<file path="config.mk">
export PLATFORM = ihp-sg13g2
export DESIGN_NAME = apb_uart_fifo
export DESIGN_NICKNAME = d
export VERILOG_FILES = /design/src/rtl/uart_pkg.sv /design/src/rtl/uart_sync_fifo.sv /design/src/rtl/apb_uart_fifo.sv
export SDC_FILE = /design/constraint.sdc
export NUM_CORES = 1
export LEC_CHECK = 0
export BUFFER_PORTS_ARGS = -buffer_cell sg13g2_buf_2
export CAP_MARGIN = 20
export CORE_ASPECT_RATIO = 0.7
export CORE_MARGIN = 20
export CORE_UTILIZATION = 65
export CTS_BUF_LIST = sg13g2_buf_2
export DETAILED_ROUTE_END_ITERATION = 6
export PLACE_DENSITY = 0.88
export SLEW_MARGIN = 25
export SYNTH_ARGS = -nofsm -noshare
export SYNTH_HDL_FRONTEND = slang
export SYNTH_SLANG_ARGS = --single-unit
</file>
<file path="constraint.sdc">
create_clock -name PCLK -period 3 [get_ports PCLK]
set_clock_uncertainty 0.05 [all_clocks]
set_input_delay 0.45 -clock PCLK [delete_from_list [all_inputs] [get_ports PCLK]]
set_output_delay 0.45 -clock PCLK [all_outputs]
set_load 0.02 [all_outputs]
</file>
<file path="src/rtl/uart_pkg.sv">
// Shared definitions for apb_uart_fifo: register offsets (word index PADDR[4:2]),
// STATUS/CTRL bit positions and the TX/RX state encodings.
package uart_pkg;
  localparam logic [2:0] OFF_TXDATA = 3'd0;
  localparam logic [2:0] OFF_RXDATA = 3'd1;
  localparam logic [2:0] OFF_STATUS = 3'd2;
  localparam logic [2:0] OFF_DIV    = 3'd3;
  localparam logic [2:0] OFF_CTRL   = 3'd4;

  localparam int ST_TX_FULL  = 0;
  localparam int ST_TX_EMPTY = 1;
  localparam int ST_RX_FULL  = 2;
  localparam int ST_RX_EMPTY = 3;
  localparam int ST_FRM_ERR  = 4;
  localparam int ST_OVERRUN  = 5;
  localparam int ST_PAR_ERR  = 6;

  localparam int CT_TX_EN    = 0;
  localparam int CT_RX_EN    = 1;
  localparam int CT_IE_RXNE  = 2;
  localparam int CT_IE_TXE   = 3;
  localparam int CT_IE_ERR   = 4;
  localparam int CT_PAR_EN   = 5;
  localparam int CT_PAR_ODD  = 6;

  typedef enum logic [2:0] {TX_IDLE, TX_START, TX_DATA, TX_PARITY, TX_STOP} tx_state_e;
  typedef enum logic [2:0] {RX_IDLE, RX_START, RX_DATA, RX_PARITY, RX_STOP} rx_state_e;
endpackage

</file>
<file path="src/rtl/uart_sync_fifo.sv">
// Synchronous FIFO with show-ahead output (dout is the head entry).
// Ports: gclk, grst_n (sync, active low), push/din, pop, dout, full, empty.
// A push while full is accepted only together with a pop; a pop while empty is ignored.
module uart_sync_fifo #(
  parameter int WIDTH = 8,
  parameter int DEPTH = 16
) (
  input  logic             gclk,
  input  logic             grst_n,
  input  logic             push,
  input  logic [WIDTH-1:0] din,
  input  logic             pop,
  output logic [WIDTH-1:0] dout,
  output logic             full,
  output logic             empty
);
  localparam int AW = $clog2(DEPTH);

  logic [WIDTH-1:0] mem [DEPTH];
  logic [AW-1:0]    wr_ptr, rd_ptr;
  logic [AW:0]      count;
  logic             do_push, do_pop;

  assign full    = (count == (AW+1)'(DEPTH));
  assign empty   = (count == '0);
  assign do_pop  = pop & ~empty;
  assign do_push = push & (~full | do_pop);
  assign dout    = mem[rd_ptr];

  always_ff @(posedge gclk)
    if (do_push) mem[wr_ptr] <= din;

  // pointers wrap naturally because DEPTH is a power of two
  always_ff @(posedge gclk) begin
    if (!grst_n) begin
      wr_ptr <= '0;
      rd_ptr <= '0;
      count  <= '0;
    end else begin
      if (do_push) wr_ptr <= wr_ptr + 1'b1;
      if (do_pop)  rd_ptr <= rd_ptr + 1'b1;
      case ({do_push, do_pop})
        2'b10:   count <= count + 1'b1;
        2'b01:   count <= count - 1'b1;
        default: count <= count;
      endcase
    end
  end
endmodule

</file>
<file path="src/rtl/apb_uart_fifo.sv">
// APB3 UART with TX/RX FIFOs, programmable baud divisor and level interrupt.
// Ports: PCLK, PRESETn (sync, active low), APB slave (PSELx, PENABLE, PWRITE, PADDR,
// PWDATA, PRDATA, PREADY, PSLVERR), serial RX (async) / Tx (idle high), irq.
// Optional feature macro: UART_PARITY_EN adds a parity bit (CTRL[5]=enable, CTRL[6]=odd).
module apb_uart_fifo
  import uart_pkg::*;
#(
  parameter int          DATA_BITS  = 8,
  parameter int          FIFO_DEPTH = 16,
  parameter logic [15:0] DIV_RST    = 16'd26
) (
  input  logic        PCLK,
  input  logic        PRESETn,
  input  logic        PSELx,
  input  logic        PENABLE,
  input  logic        PWRITE,
  input  logic [31:0] PADDR,
  input  logic [31:0] PWDATA,
  output logic [31:0] PRDATA,
  output logic        PREADY,
  output logic        PSLVERR,
  input  logic        RX,
  output logic        Tx,
  output logic        irq
);
`ifdef UART_PARITY_EN
  localparam logic [6:0] CTRL_MASK = 7'h7F;
`else
  localparam logic [6:0] CTRL_MASK = 7'h1F;
`endif

  logic [15:0] div_q, baud_cnt;
  logic [6:0]  ctrl, status;
  logic        tick, frame_err, overrun, parity_err;
  logic [2:0]  addr;
  logic        setup, access, wr_acc, rd_acc;
  logic [31:0] rd_data;
  logic        rd_err;
  logic        tx_push, tx_pop, tx_full, tx_empty;
  logic        rx_push, rx_pop, rx_full, rx_empty;
  logic [DATA_BITS-1:0] tx_dout, rx_dout;
  logic        unused_bits;

  assign unused_bits = ^{PADDR[31:5], PADDR[1:0], PWDATA[31:16]};

  assign addr   = PADDR[4:2];
  assign setup  = PSELx & ~PENABLE;
  assign access = PSELx & PENABLE & ~PSLVERR;  // errored transfers change nothing
  assign wr_acc = access & PWRITE;
  assign rd_acc = access & ~PWRITE;
  assign PREADY = PSELx & PENABLE;
  assign status = {parity_err, overrun, frame_err, rx_empty, rx_full, tx_empty, tx_full};
  assign irq    = (ctrl[CT_IE_RXNE] & ~rx_empty) | (ctrl[CT_IE_TXE] & tx_empty) |
                  (ctrl[CT_IE_ERR] & (frame_err | overrun | parity_err));

  // Response is decided in the setup phase so it is registered and stable by the
  // access phase; the side effect (push/pop/write) happens on the access edge.
  always_comb begin
    rd_data = '0;
    rd_err  = 1'b0;
    case (addr)
      OFF_TXDATA: rd_err = PWRITE & tx_full;
      OFF_RXDATA: begin
        rd_err = PWRITE | rx_empty;
        if (!rd_err) rd_data = 32'(rx_dout);
      end
      OFF_STATUS: rd_data = 32'(status);
      OFF_DIV:    rd_data = 32'(div_q);
      OFF_CTRL:   rd_data = 32'(ctrl);
      default:    rd_err  = 1'b1;
    endcase
    if (PWRITE) rd_data = '0;
  end

  always_ff @(posedge PCLK) begin
    if (!PRESETn) begin
      PRDATA  <= '0;
      PSLVERR <= 1'b0;
    end else if (setup) begin
      PRDATA  <= rd_data;
      PSLVERR <= rd_err;
    end
  end

  always_ff @(posedge PCLK) begin
    if (!PRESETn) begin
      div_q <= DIV_RST;
      ctrl  <= '0;
    end else if (wr_acc) begin
      if (addr == OFF_DIV)  div_q <= PWDATA[15:0];
      if (addr == OFF_CTRL) ctrl  <= PWDATA[6:0] & CTRL_MASK;
    end
  end

  // Oversample tick: one pulse every div_q+1 cycles; a DIV write restarts the count.
  assign tick = (baud_cnt == '0);
  always_ff @(posedge PCLK) begin
    if (!PRESETn)                        baud_cnt <= DIV_RST;
    else if (wr_acc && addr == OFF_DIV)  baud_cnt <= PWDATA[15:0];
    else if (tick)                       baud_cnt <= div_q;
    else                                 baud_cnt <= baud_cnt - 1'b1;
  end

  assign tx_push = wr_acc & (addr == OFF_TXDATA);
  assign rx_pop  = rd_acc & (addr == OFF_RXDATA);

  uart_sync_fifo #(.WIDTH(DATA_BITS), .DEPTH(FIFO_DEPTH)) u_tx_fifo (
    .gclk(PCLK), .grst_n(PRESETn), .push(tx_push), .din(PWDATA[DATA_BITS-1:0]),
    .pop(tx_pop), .dout(tx_dout), .full(tx_full), .empty(tx_empty));

  // ---------------- transmitter ----------------
  tx_state_e            tx_st;
  logic [3:0]           tx_tk;
  logic [2:0]           tx_bit;
  logic [DATA_BITS-1:0] tx_sh;
  logic                 tx_go, tx_last_tk;
`ifdef UART_PARITY_EN
  logic                 tx_par;
`endif

  assign tx_go      = ctrl[CT_TX_EN] & ~tx_empty;
  assign tx_last_tk = tick & (tx_tk == 4'd15);
  // frames chain straight from STOP into the next START when data is waiting
  assign tx_pop     = tx_go & ((tx_st == TX_IDLE) | ((tx_st == TX_STOP) & tx_last_tk));

  always_ff @(posedge PCLK) begin
    if (!PRESETn) begin
      tx_st  <= TX_IDLE;
      tx_tk  <= '0;
      tx_bit <= '0;
      tx_sh  <= '0;
`ifdef UART_PARITY_EN
      tx_par <= 1'b0;
`endif
    end else if (tx_pop) begin
      tx_st  <= TX_START;
      tx_tk  <= '0;
      tx_sh  <= tx_dout;
`ifdef UART_PARITY_EN
      tx_par <= ^tx_dout ^ ctrl[CT_PAR_ODD];
`endif
    end else if (tx_st != TX_IDLE && tick) begin
      tx_tk <= tx_tk + 1'b1;
      if (tx_tk == 4'd15) begin
        case (tx_st)
          TX_START: begin
            tx_st  <= TX_DATA;
            tx_bit <= '0;
          end
          TX_DATA: begin
            tx_sh  <= tx_sh >> 1;
            tx_bit <= tx_bit + 1'b1;
`ifdef UART_PARITY_EN
            if (tx_bit == 3'(DATA_BITS-1)) tx_st <= ctrl[CT_PAR_EN] ? TX_PARITY : TX_STOP;
`else
            if (tx_bit == 3'(DATA_BITS-1)) tx_st <= TX_STOP;
`endif
          end
          TX_PARITY: tx_st <= TX_STOP;
          default:   tx_st <= TX_IDLE;
        endcase
      end
    end
  end

  always_comb begin
    case (tx_st)
      TX_START:  Tx = 1'b0;
      TX_DATA:   Tx = tx_sh[0];
`ifdef UART_PARITY_EN
      TX_PARITY: Tx = tx_par;
`endif
      default:   Tx = 1'b1;
    endcase
  end

  // ---------------- receiver ----------------
  rx_state_e            rx_st;
  logic                 rx_m, rx_s, rx_d;
  logic [3:0]           rx_tk;
  logic [2:0]           rx_bit;
  logic [DATA_BITS-1:0] rx_sh;
  logic                 rx_mid, rx_stop_mid, ferr_set, ovr_set, perr_set;

  assign rx_mid      = tick & (rx_tk == 4'd15);
  assign rx_stop_mid = (rx_st == RX_STOP) & rx_mid;
  assign ferr_set    = rx_stop_mid & ~rx_s;
  assign rx_push     = rx_stop_mid & rx_s & (~rx_full | rx_pop);
  assign ovr_set     = rx_stop_mid & rx_s & rx_full & ~rx_pop;
`ifdef UART_PARITY_EN
  assign perr_set    = (rx_st == RX_PARITY) & rx_mid & (rx_s != (^rx_sh ^ ctrl[CT_PAR_ODD]));
`else
  assign perr_set    = 1'b0;
`endif

  uart_sync_fifo #(.WIDTH(DATA_BITS), .DEPTH(FIFO_DEPTH)) u_rx_fifo (
    .gclk(PCLK), .grst_n(PRESETn), .push(rx_push), .din(rx_sh),
    .pop(rx_pop), .dout(rx_dout), .full(rx_full), .empty(rx_empty));

  always_ff @(posedge PCLK) begin
    if (!PRESETn) begin
      rx_m <= 1'b1;
      rx_s <= 1'b1;
      rx_d <= 1'b1;
    end else begin
      rx_m <= RX;
      rx_s <= rx_m;
      rx_d <= rx_s;
    end
  end

  // START counts 8 ticks to mid start bit; afterwards every 16th tick is mid-bit.
  always_ff @(posedge PCLK) begin
    if (!PRESETn) begin
      rx_st  <= RX_IDLE;
      rx_tk  <= '0;
      rx_bit <= '0;
      rx_sh  <= '0;
    end else begin
      case (rx_st)
        RX_IDLE: if (ctrl[CT_RX_EN] && rx_d && !rx_s) begin
          rx_st <= RX_START;
          rx_tk <= '0;
        end
        RX_START: if (tick) begin
          rx_tk <= rx_tk + 1'b1;
          if (rx_tk == 4'd7) begin
            rx_st  <= rx_s ? RX_IDLE : RX_DATA;
            rx_tk  <= '0;
            rx_bit <= '0;
          end
        end
        RX_DATA: if (tick) begin
          rx_tk <= rx_tk + 1'b1;
          if (rx_tk == 4'd15) begin
            rx_sh  <= {rx_s, rx_sh[DATA_BITS-1:1]};
            rx_bit <= rx_bit + 1'b1;
`ifdef UART_PARITY_EN
            if (rx_bit == 3'(DATA_BITS-1)) rx_st <= ctrl[CT_PAR_EN] ? RX_PARITY : RX_STOP;
`else
            if (rx_bit == 3'(DATA_BITS-1)) rx_st <= RX_STOP;
`endif
          end
        end
        RX_PARITY: if (tick) begin
          rx_tk <= rx_tk + 1'b1;
          if (rx_tk == 4'd15) rx_st <= RX_STOP;
        end
        default: if (tick) begin
          rx_tk <= rx_tk + 1'b1;
          if (rx_tk == 4'd15) rx_st <= RX_IDLE;
        end
      endcase
    end
  end

  // sticky errors: W1C clear, a same-cycle set wins
  always_ff @(posedge PCLK) begin
    if (!PRESETn) begin
      frame_err  <= 1'b0;
      overrun    <= 1'b0;
      parity_err <= 1'b0;
    end else begin
      if (wr_acc && addr == OFF_STATUS) begin
        if (PWDATA[ST_FRM_ERR]) frame_err  <= 1'b0;
        if (PWDATA[ST_OVERRUN]) overrun    <= 1'b0;
        if (PWDATA[ST_PAR_ERR]) parity_err <= 1'b0;
      end
      if (ferr_set) frame_err  <= 1'b1;
      if (ovr_set)  overrun    <= 1'b1;
      if (perr_set) parity_err <= 1'b1;
    end
  end
endmodule

</file>
==> metrics.yaml, run 1 <==
cp.arrival_ns: 2.77
vias: 12310
synth_largest_area_cell: "dfrbpq_1"
dp_cells: 1898
area_growth_pct: 10.31
drt_pass1_iterations: 5
instances_no_fill: 2059
core-area_um2: 51980
pwr-share-comb_pct: 2.8
cts.htree.levels: 4
ant_nets: 0
crit_path_max_fanout: 8
drt-total-wl_um: 59110
drc: 0
grt_util_all_layers_pct: 10.37
synth_cell_types: 38
ctsLongestPathBuffers: 3
fin_crit_sh_pct: 81.24
clk_latency_ns: 0.55
die_area_um2: 73520
post-route-util_pct: 73.35
cp-end-kind: "flip-flop"
grt.overflow.total: 0
worstHoldPathType: "in2reg"
slew_violations: 0
diodes: 0
crit_type: "reg2reg"
first_global_vias: 12960
synth_top_area_share_pct: 54.57
status: "finished with violations"
cp-start-kind: "flip-flop"
min_period_ns: 2.437
failed_checks: "max-fanout violations"
cts_sinks: 385
power_density_nw_per_um2: 242.4
fmax_mhz: 410.3
fin_tns_setup_ns: 0
cts_setup_buffers: 0
power_mw: 9.243
critPathBufInv: 2
slew_headroom_pct: 73.83
antenna_found_initial: 0
grt_pass1_wl_um: 90670
io_pins: 106
start_util_pct: 66.50
synth.yosys.warnings: 1
worstPathRequired_ns: 3.34
tightest_slew_ns: 0.6561
syn_area_um2: 34570
vias_per_cell: 5.981
cp_top_family: "simple AND/OR/NAND/NOR gates"
drv_fanout: 1
ys_top_cells_by_area: "dfrbpq_1 (55%), mux2_1 (15%), mux4_1 (8.8%)"
port-buffer-count: 44
cp_common_cell: "buf_1"
synth_cells: 1542
switching_share_pct: 15.71
place_congestion: 0.4653
hpwlAfterDp_um: 43590
slowest_delay_ns: 0.52
clkTransAtPathRegs_ns: 0.06
final_nets: 2078
hold_viol: 0
cp_cell_sequence: "nor4_2 > nand4_1 > buf_1 > or4_1 > nand2b_2 > buf_1 > nor3_2 > mux2_1"
ys_seq_area_share_pct: 54.57
cts_buffers: 98
power_leakage_nw: 1075
r2r_slack_ns: 0.56
dieHeight_um: 232.9
avgRoutedWirePerCell_um: 28.71
slowest_stage: "nor3_2"
cts_tree: "built"
post_synth.cell_area_avg_um2: 22.42
drt-initial-drc-count: 722
internal_power_mw: 7.790
grt_max_degree: 17
drive_gt1_share_pct: 9.471
holdWs_ns: 0.09586
cts_root_buffer: "buf_2"
p_sw_mw: 1.452
synth-seq-cells: 385
peakVddDrop_mv: 6.236
grt_setup_unrepaired: "no"
finalSetupViolCount: 0
drv_cap: 0
pwr-share-seq_pct: 75.1
tap_cells: 0
die_w_um: 315.6
power.share.clock_pct: 22.1
rows: 50
fillers: 2054
==> cells in the final DEF, fill, tap and decap left out, types with 19 or more instances in the layout <==
| cell | instances |
|---|---|
| and2_1 | 40 |
| nor3_1 | 19 |
| nand3_1 | 33 |
| buf_2 | 159 |
| nand2_1 | 81 |
| a21oi_1 | 66 |
| dfrbpq_1 | 385 |
| mux2_1 | 277 |
| inv_1 | 47 |
| buf_1 | 121 |
| nor2_1 | 86 |
| a22oi_1 | 25 |
| nand2b_1 | 26 |
| o21ai_1 | 68 |
| tiehi | 385 |
| mux4_1 | 80 |
==> sequential cells by signal (all words and copies together) (netlist names), 3 cells and up, named ones only <==
register and count:
u_rx_fifo.mem 128, u_rx_fifo.wr_ptr 4, u_tx_fifo.rd_ptr 4, tx_tk 4, u_rx_fifo.rd_ptr 4, rx_tk 4, rx_st 3, div_q 16
ctrl 5, u_tx_fifo.mem 128, rx_bit 3, baud_cnt 16, u_rx_fifo.count 5, tx_sh 8, tx_bit 3, rx_sh 8
tx_st 3, PRDATA 16, u_tx_fifo.count 5, u_tx_fifo.wr_ptr 4
==> metrics by stage <==
stage | instance area, um^2 | setup slack, ns
after floorplan | 37460 | 1.172
after global placement | 36710 | 0.6001
after detailed placement | 36710 | 0.4942
after CTS | 37970 | 0.5567
after global routing | 38130 | 0.4069
final | 38130 | 0.5628
==> cells by family after synthesis <==
logic type,share of synthesized area (%)
AOI/OAI and AO/OA,4.632
DFF,54.57
xor gates and xnor gates,1.050
and+or+nand+nor,10.13
buffers and inverters,6.226
other,0.04199
muxes,23.36
==> per-layer routing <==
layer	vias to the layer above	part of all wire (%)	track usage (%)	wire [um]
Metal5	-	0.081	0	48
Metal4	4	2.1	0.09241	1267
Metal3	242	46	17.44	27080
Metal2	5714	52	24.63	30710
Metal1	6354	-	-	-
==> power by group through the flow <==
stage               Clock (mW)  Combinational (mW)  Sequential, mW
finish                    2.04               0.262            6.94
global placement             0               0.232            7.06
CTS                       2.04               0.238            6.94
global route              2.26               0.288            6.92
floorplan                    0               0.188            7.06
detailed placement           0               0.237            7.06
==> synth_stat cells (all sizes together) <==
master  count
nor2b      15
nand3      33
nor3       32
a22oi      25
and2       40
tielo       1
xor2       10
nor2       87
and3        4
mux2      277
nor4       17
o21ai      68
nand4       9
dfrbpq    385
or2         7
mux4       80
buf       210
or4         8
nand2b     27
inv        19
a21o        1
tiehi       1
nand2      82
and4        4
a221oi      7
nand3b      8
xnor2      15
a21oi      66
or3         4
==> worst paths after layout <==
path | start | end | depth (start not counted)
max | baud_cnt[12]$_SDFF_PN0_ | u_rx_fifo.mem[6][4]$_DFFE_PP_ | 8
min | PWDATA[5] | u_tx_fifo.mem[2][5]$_DFFE_PP_ | 2
max reg2reg | baud_cnt[12]$_SDFF_PN0_ | u_rx_fifo.mem[6][4]$_DFFE_PP_ | 8
min reg2reg | rx_m$_SDFF_PN1_ | rx_s$_SDFF_PN1_ | 1
==> what timing repair did <==
action | CTS | global route
hold buffers | 0 | 10
hold endpoints to repair | 0 | 14
resized for setup | 0 | 0
==> final cells by class <==
| cell class | instances | area, um^2 | share of cell area (%) |
|---|---|---|---|
| timing repair buffer | 177 | 1459 | 3.826 |
| multi-input combinational | 926 | 13540 | 35.51 |
| inverter | 19 | 103.4 | 0.2712 |
| clock buffer | 113 | 1025 | 2.689 |
| tie | 401 | 2910 | 7.633 |
| clock inverter | 38 | 232.2 | 0.6091 |
| sequential | 385 | 18860 | 49.46 |
==> worst register-to-register path, stage delays in order, from the launching register on <==
cell	delay (ns)
dfrbpq_1	0.22
nor4_2	0.21
nand4_1	0.16
buf_1	0.15
or4_1	0.32
nand2b_2	0.22
buf_1	0.19
nor3_2	0.52
mux2_1	0.27
Note: power is estimated with default switching activity, not from simulation.
==> inputs of run 2 (changes only) <==
ABC_AREA = 1   (was default)
CORE_UTILIZATION = 56   (was 65)
PLACE_DENSITY = 0.8   (was 0.88)
clock period = 2 ns   (was 3 ns; I/O delays follow)
==> run 2 against run 1 <==
Effect of this change: the run ends with max-fanout violations, negative setup slack unresolved; routed wire length grew 23%; non-clock buffer count grew 271; critical endpoint is now u_rx_fifo.mem[13][7]$_DFFE_PP_; synthesized cell count up 45%; sequential share of layout area fell by 4.6 points; register-to-register slack worse by 1.2 ns; via count rose by 41%; combinational power rose by 52%.
==> metrics.yaml, run 2 <==
status: "finished with violations"
failed_checks: "max-fanout violations, negative setup slack"
io_pins: 106  # unchanged
synth.most_common_cell: "nand2_1"
core-area_um2: 60940  # +17%
peakVddDrop_mv: 8.167  # +31%
final_nets: 3052  # +47%
cts_root_buffer: "buf_2"
diodes: 0  # unchanged
grt_max_degree: 17  # unchanged
crit_type: "reg2reg"
cp_top_family: "simple AND/OR/NAND/NOR gates"
fillers: 2824  # +37%
critPathBufInv: 5  # +3
antenna_found_initial: 1  # +1
port-buffer-count: 44  # unchanged
synth-seq-cells: 385  # unchanged
ys_seq_area_share_pct: 53.77  # -0.80 points
ys_top_cells_by_area: "dfrbpq_1 (54%), o21ai_1 (11%), nand2_1 (9.6%)"
synth_top_area_share_pct: 53.77  # -0.80 points
holdWs_ns: 0.08907  # -0.006789 ns
cts_buffers: 102  # +4.1%
start_util_pct: 57.56  # -8.9 points
final_common_cell: "o21ai_1"
grt_util_all_layers_pct: 10.66  # +0.29 points
synth_largest_area_cell: "dfrbpq_1"
vias_per_cell: 5.722  # -4.3%
syn_area_um2: 35080  # +1.5%
worstHoldPathType: "in2reg"
synthFlopType: "dfrbpq_1"
first_global_vias: 16840  # +30%
drt_pass1_iterations: 5  # unchanged
top_regs: "u_rx_fifo.mem x128, u_tx_fifo.mem x128"
grt_pass1_wl_um: 109600  # +21%
ant_nets: 0  # unchanged
tap_cells: 0  # unchanged
fin_crit_sh_pct: 130.4  # +49 points
instances_no_fill: 3028  # +47%
die_w_um: 339.1  # +7.5%
hold_path_startpoint: "PWRITE"
power_leakage_nw: 1408  # +31%
die_area_um2: 84580  # +15%
tightest_slew_ns: 0.5095  # -0.1467 ns
slew_headroom_pct: 79.68  # +5.8 points
place_worst_setup_slack_ns: -0.3503  # -0.8445 ns
netlist_top_cells_count: "nand2_1 (464), o21ai_1 (426), dfrbpq_1 (385)"
cp_cell_sequence: "nor2_2 > nand4_1 > nor3_2 > nand3_1 > nor3_2 > buf_2 > nand3_1 > nor3_2 > nand2_2 > inv_8 > nand3_1 > nor2_2 > inv_8 > nor3_2 > buf_2 > nand2_2 > buf_8 > o21ai_1"
drv_cap: 0  # unchanged
slowest_stage: "dfrbpq_2"
drv_fanout: 1  # unchanged
drt-total-wl_um: 72600  # +23%
drt-initial-drc-count: 1205  # +67%
clkTransAtPathRegs_ns: 0.06  # about the same
finalSetupViolCount: 331  # +331
rows: 54  # +8.0%
crit_path_max_fanout: 5  # -3
dieHeight_um: 249.4  # +7.1%
slowest_delay_ns: 0.20  # -0.32 ns
clk_latency_ns: 0.56  # about the same
setup_ws_ns: -0.6074  # -1.170 ns
post_synth.cell_area_avg_um2: 15.68  # -30%
hpwlAfterDp_um: 52280  # +20%
synth.yosys.warnings: 1  # unchanged
power_mw: 13.91  # +50%
fmax_mhz: 383.5  # -6.5%
slew_violations: 0  # unchanged
avgRoutedWirePerCell_um: 23.98  # -16%
rr_startpoint: "baud_cnt[1]$_SDFF_PN1_"
dp_cells: 2762  # +46%
drive_gt1_share_pct: 14.89  # +5.4 points
synth_cells: 2237  # +45%
min_period_ns: 2.607  # +0.1702 ns
grt_setup_unrepaired: "yes"
ctsLongestPathBuffers: 3  # unchanged
synth_cell_types: 37  # -2.6%
power_density_nw_per_um2: 330.5  # +36%
cp-start-kind: "flip-flop"
place_congestion: 0.5107  # +9.8%
cts_tree: "built"
cts_sinks: 385  # unchanged
grt.overflow.total: 0  # unchanged
area_growth_pct: 19.95
worstPathRequired_ns: 2.35  # -0.99 ns
cp-end-kind: "flip-flop"
cp.arrival_ns: 2.96  # +0.19 ns
cts.htree.levels: 4  # unchanged
final_cell_mix: "o21ai_1 (426), nand2_1 (398), tiehi (385), dfrbpq_1 (379), buf_1 (258)"
startpoint: "baud_cnt[1]$_SDFF_PN1_"
cp_common_cell: "nor3_2"
post-route-util_pct: 69.04  # -4.3 points
vias: 17330  # +41%
drc: 0  # unchanged
hold_viol: 0  # unchanged
## run 2: changes by cell type after synthesis, moves of 20 or more
| cell | change |
|---|---|
| nand3_1 | +57 |
| buf_2 | -26 |
| buf_4 | +20 |
| nand2_1 | +383 |
| o21ai_1 | +358 |
| inv_1 | +172 |
| mux2_1 | -269 |
| and2_1 | -38 |
| mux4_1 | -80 |
| a21oi_1 | +142 |
## run 2: final cells by class
cell class                 instances  area, um^2  share of cell area (%)
clock inverter                    37       206.8                  0.4916
sequential                       385       18870                   44.85
clock buffer                     113        1025                   2.436
multi-input combinational       1448       13010                   30.91
timing repair buffer             448        4922                   11.70
inverter                         196        1132                   2.691
tie                              401        2910                   6.917
## run 2: cells by family after synthesis
group | after synthesis | share of synthesized area, %
muxes | 8 | 0.4138
other | 2 | 0.04138
DFF | 385 | 53.77
xor gates and xnor gates | 13 | 0.5380
AOI/OAI and AO/OA | 682 | 18.01
and+or+nand+nor | 745 | 16.92
buffers and inverters | 402 | 10.31
## run 2: per-layer routing
layer / track usage [%] / routed length, um / vias to the layer above
Metal5: 0.1080 / 246 / -
Metal4: 0.3510 / 3387 / 14
Metal3: 18.14 / 33200 / 619
Metal2: 24.73 / 35770 / 7932
Metal1: - / - / 8761
## run 2: final timing paths
path	cells after the start	slack (ns)	end
worst max-delay path	18	-0.61	u_rx_fifo.mem[13][7]$_DFFE_PP_
worst min-delay path	5	0.09	PRDATA[2]$_SDFFE_PN0P_
worst max register to register	18	-0.61	u_rx_fifo.mem[13][7]$_DFFE_PP_
worst min register to register	1	0.23	rx_s$_SDFF_PN1_
## run 2: what timing repair did
action,4_1_cts,5_1_grt
hold buffers,20,3
pin swaps,2,32
endpoints found under the setup margin,315,335
setup buffers,56,64
hold endpoints to repair,43,1
gates resized for setup,43,154
## run 2: metrics by stage
step	area [um^2]	setup TNS, ns
finish	42080	-156.11
floorplan	38090	-52.44
global route	42080	-195.42
CTS	40810	-67.24
global placement	38620	-54.48
detailed placement	38620	-76.24
## run 2: worst reg2reg max path, stage delays in order, from the launching register on
cell,delay [ns]
dfrbpq_2,0.20
nor2_2,0.06
nand4_1,0.14
nor3_2,0.13
nand3_1,0.16
nor3_2,0.15
buf_2,0.12
nand3_1,0.12
nor3_2,0.19
nand2_2,0.16
inv_8,0.04
nand3_1,0.10
nor2_2,0.18
inv_8,0.06
nor3_2,0.16
buf_2,0.14
nand2_2,0.10
buf_8,0.12
o21ai_1,0.10
## run 2: report_power, final
part / switching (mW) / total (mW) / internal (mW)
sequential: 0.0206 / 10.4 / 10.4
clock: 1.94 / 3.10 / 1.16
combinational: 0.284 / 0.399 / 0.115
==> inputs of run 3 (changes only) <==
BUFFER_PORTS_ARGS = -buffer_cell sg13g2_buf_4   (was -buffer_cell sg13g2_buf_2)
==> run 3 against run 2 <==
Effect of this change: the flow still finishes with violations (max-fanout violations, negative setup slack); via count shrank 2.4%; clock-buffer cell count is the same; cell area grew 0.94%; critical endpoint is now u_tx_fifo.mem[1][7]$_DFFE_PP_; die area is the same; sequential cell count is the same; register-to-register slack gained 0.10 ns; combinational power grew 3%; cell count shrank 0.86%; largest power group unchanged.
==> metrics.yaml, run 3 (same netlist as run 2, synthesis figures left out) <==
grt.busiest_layer: "Metal2"
antenna_found_initial: 1  # unchanged
fmax_mhz: 399.3  # +4.1%
status: "finished with violations"
final_cell_mix: "o21ai_1 (426), nand2_1 (389), tiehi (385), dfrbpq_1 (380), inv_1 (221)"
peakVddDrop_mv: 5.287  # -35%
cts_sinks: 385  # unchanged
dieHeight_um: 249.4  # unchanged
finalSetupViolCount: 305  # -7.9%
cp-end-kind: "flip-flop"
final_common_cell: "o21ai_1"
port-buffer-count: 44  # unchanged
place_area_um2: 38910  # +0.76%
grt_util_all_layers_pct: 10.44  # -0.21 points
power_density_nw_per_um2: 327.3  # -0.96%
area_growth_pct: 21.08
clkTransAtPathRegs_ns: 0.06  # about the same
crit_path_max_fanout: 8  # +3
fin_tns_setup_ns: -112.18  # +43.93 ns
drt-initial-drc-count: 972  # -19%
drt_pass1_iterations: 5  # unchanged
cts_buffers: 100  # -2.0%
cp.arrival_ns: 2.86  # -0.10 ns
metal3_usage_pct: 18.07  # -0.075 points
top_regs: "u_rx_fifo.mem x128, u_tx_fifo.mem x128"
vias_per_cell: 5.630  # -1.6%
fillers: 2771  # -1.9%
crit_type: "reg2reg"
start_util_pct: 57.56  # unchanged
io_pins: 106  # unchanged
cts_tree: "built"
die_w_um: 339.1  # unchanged
cts.htree.levels: 4  # unchanged
drv_fanout: 1  # unchanged
slew_headroom_pct: 81.52  # +1.8 points
ctsLongestPathBuffers: 3  # unchanged
place_congestion: 0.5154  # +0.92%
r2r_cells: 21  # +3
power_leakage_nw: 1405  # -0.23%
hpwlAfterDp_um: 52000  # -0.54%
min_path_cells: 2  # -3
grt.overflow.total: 0  # unchanged
clk_latency_ns: 0.59  # +0.03 ns
grt_setup_unrepaired: "yes"
cp-start-kind: "flip-flop"
cts_root_buffer: "buf_2"
slew_violations: 0  # unchanged
grt_pass1_wl_um: 107300  # -2.1%
grt_max_degree: 17  # unchanged
vias: 16900  # -2.4%
setup_ws_ns: -0.5044  # +0.1030 ns
first_global_vias: 16670  # -1.1%
postLayoutCellArea_um2: 42470  # +0.94%
fin_crit_sh_pct: 125.2  # -5.1 points
use_metal2_pct: 24.11  # -0.63 points
drive_gt1_share_pct: 15.89  # +1.0 points
tap_cells: 0  # unchanged
die_area_um2: 84580  # unchanged
drt-total-wl_um: 70310  # -3.2%
drc: 0  # unchanged
rows: 54  # unchanged
diodes: 0  # unchanged
tightest_slew_ns: 0.4633  # -0.04616 ns
core-area_um2: 60940  # unchanged
failed_checks: "max-fanout violations, negative setup slack"
drv_cap: 0  # unchanged
worstPathRequired_ns: 2.36  # about the same
hold_viol: 0  # unchanged
final_nets: 3019  # -1.1%
metal4_usage_pct: 0.2391  # -0.11 points
ant_nets: 0  # unchanged
worstHoldPathType: "reg2reg"
avgRoutedWirePerCell_um: 23.42  # -2.3%
min_period_ns: 2.504  # -0.1030 ns
[run 3: cell count changes in the layout (fill, tap and decap cells not counted), sizes merged]
| cell | change |
|---|---|
| buf | -36 |
| dlygate4sd3 | +5 |
| inv | +5 |
[run 3: final timing paths]
path,startpoint,end,slack [ns]
max reg2reg,baud_cnt[1]$_SDFF_PN1_,u_tx_fifo.mem[1][7]$_DFFE_PP_,-0.50
max,baud_cnt[1]$_SDFF_PN1_,u_tx_fifo.mem[1][7]$_DFFE_PP_,-0.50
min reg2reg,tx_bit[2]$_SDFFE_PN0P_,tx_bit[2]$_SDFFE_PN0P_,0.24
min,tx_bit[2]$_SDFFE_PN0P_,tx_bit[2]$_SDFFE_PN0P_,0.24
[run 3: final cells by class]
class                      count  area, um^2  area share, %
clock inverter                42       235.9         0.5553
sequential                   385       18870          44.43
tie                          401        2910          6.852
timing repair buffer         417        5291          12.46
multi-input combinational   1448       13010          30.62
clock buffer                 113        1025          2.414
inverter                     196        1134          2.670
[run 3: worst max-delay path, stage by stage, from the launching register on]
cell	delay, ns
dfrbpq_2	0.20
nor2_2	0.06
nand4_1	0.09
buf_4	0.10
nor3_2	0.09
nand3_1	0.13
nor3_2	0.13
nand3_1	0.13
nor3_2	0.16
buf_1	0.11
nand3_1	0.10
nand2_2	0.07
nand2_2	0.06
nand2_2	0.05
nand2_2	0.17
inv_4	0.06
nand2_2	0.07
nor2_2	0.12
buf_2	0.12
nand2_2	0.07
buf_4	0.12
o21ai_1	0.09
[run 3: what timing repair did]
item / 4_1_cts / 5_1_grt
gates resized for setup: 32 / 204
hold buffers: 21 / 7
pin swaps: 4 / 23
endpoints found under the setup margin: 318 / 333
hold endpoints to repair: 48 / 4
setup buffers: 21 / 42
[run 3: per-stage QoR]
step / instances / setup slack (ns) / utilization (%) / hold WS, ns / total power, mW
2_1_floorplan: 2636 / -0.2575 / - / 0.2026 / 10.82
3_3_place_gp: 2764 / -0.2927 / 63.85 / 0.2181 / 10.92
3_5_place_dp: 2764 / -0.3726 / 63.85 / 0.2124 / 10.93
4_1_cts: 2961 / -0.3771 / 66.97 / 0.0005336 / 13.83
5_1_grt: 3002 / -0.6916 / 69.69 / 0.1783 / 14.26
6_report: 3002 / -0.5044 / 69.69 / 0.2375 / 13.90
[run 3: per-layer routing]
| metal | routed length, um | vias up |
|---|---|---|
| Metal2 | 34820 | 7706 |
| Metal1 | - | 8705 |
| Metal4 | 2716 | 8 |
| Metal5 | 35 | - |
| Metal3 | 32730 | 483 |
[run 3: power breakdown]
group | internal, mW | switching [mW] | total, mW
clock network | 1.17 | 1.92 | 3.09
logic | 0.131 | 0.281 | 0.412
registers | 10.4 | 0.0206 | 10.4
total | 11.7 | 2.22 | 13.9
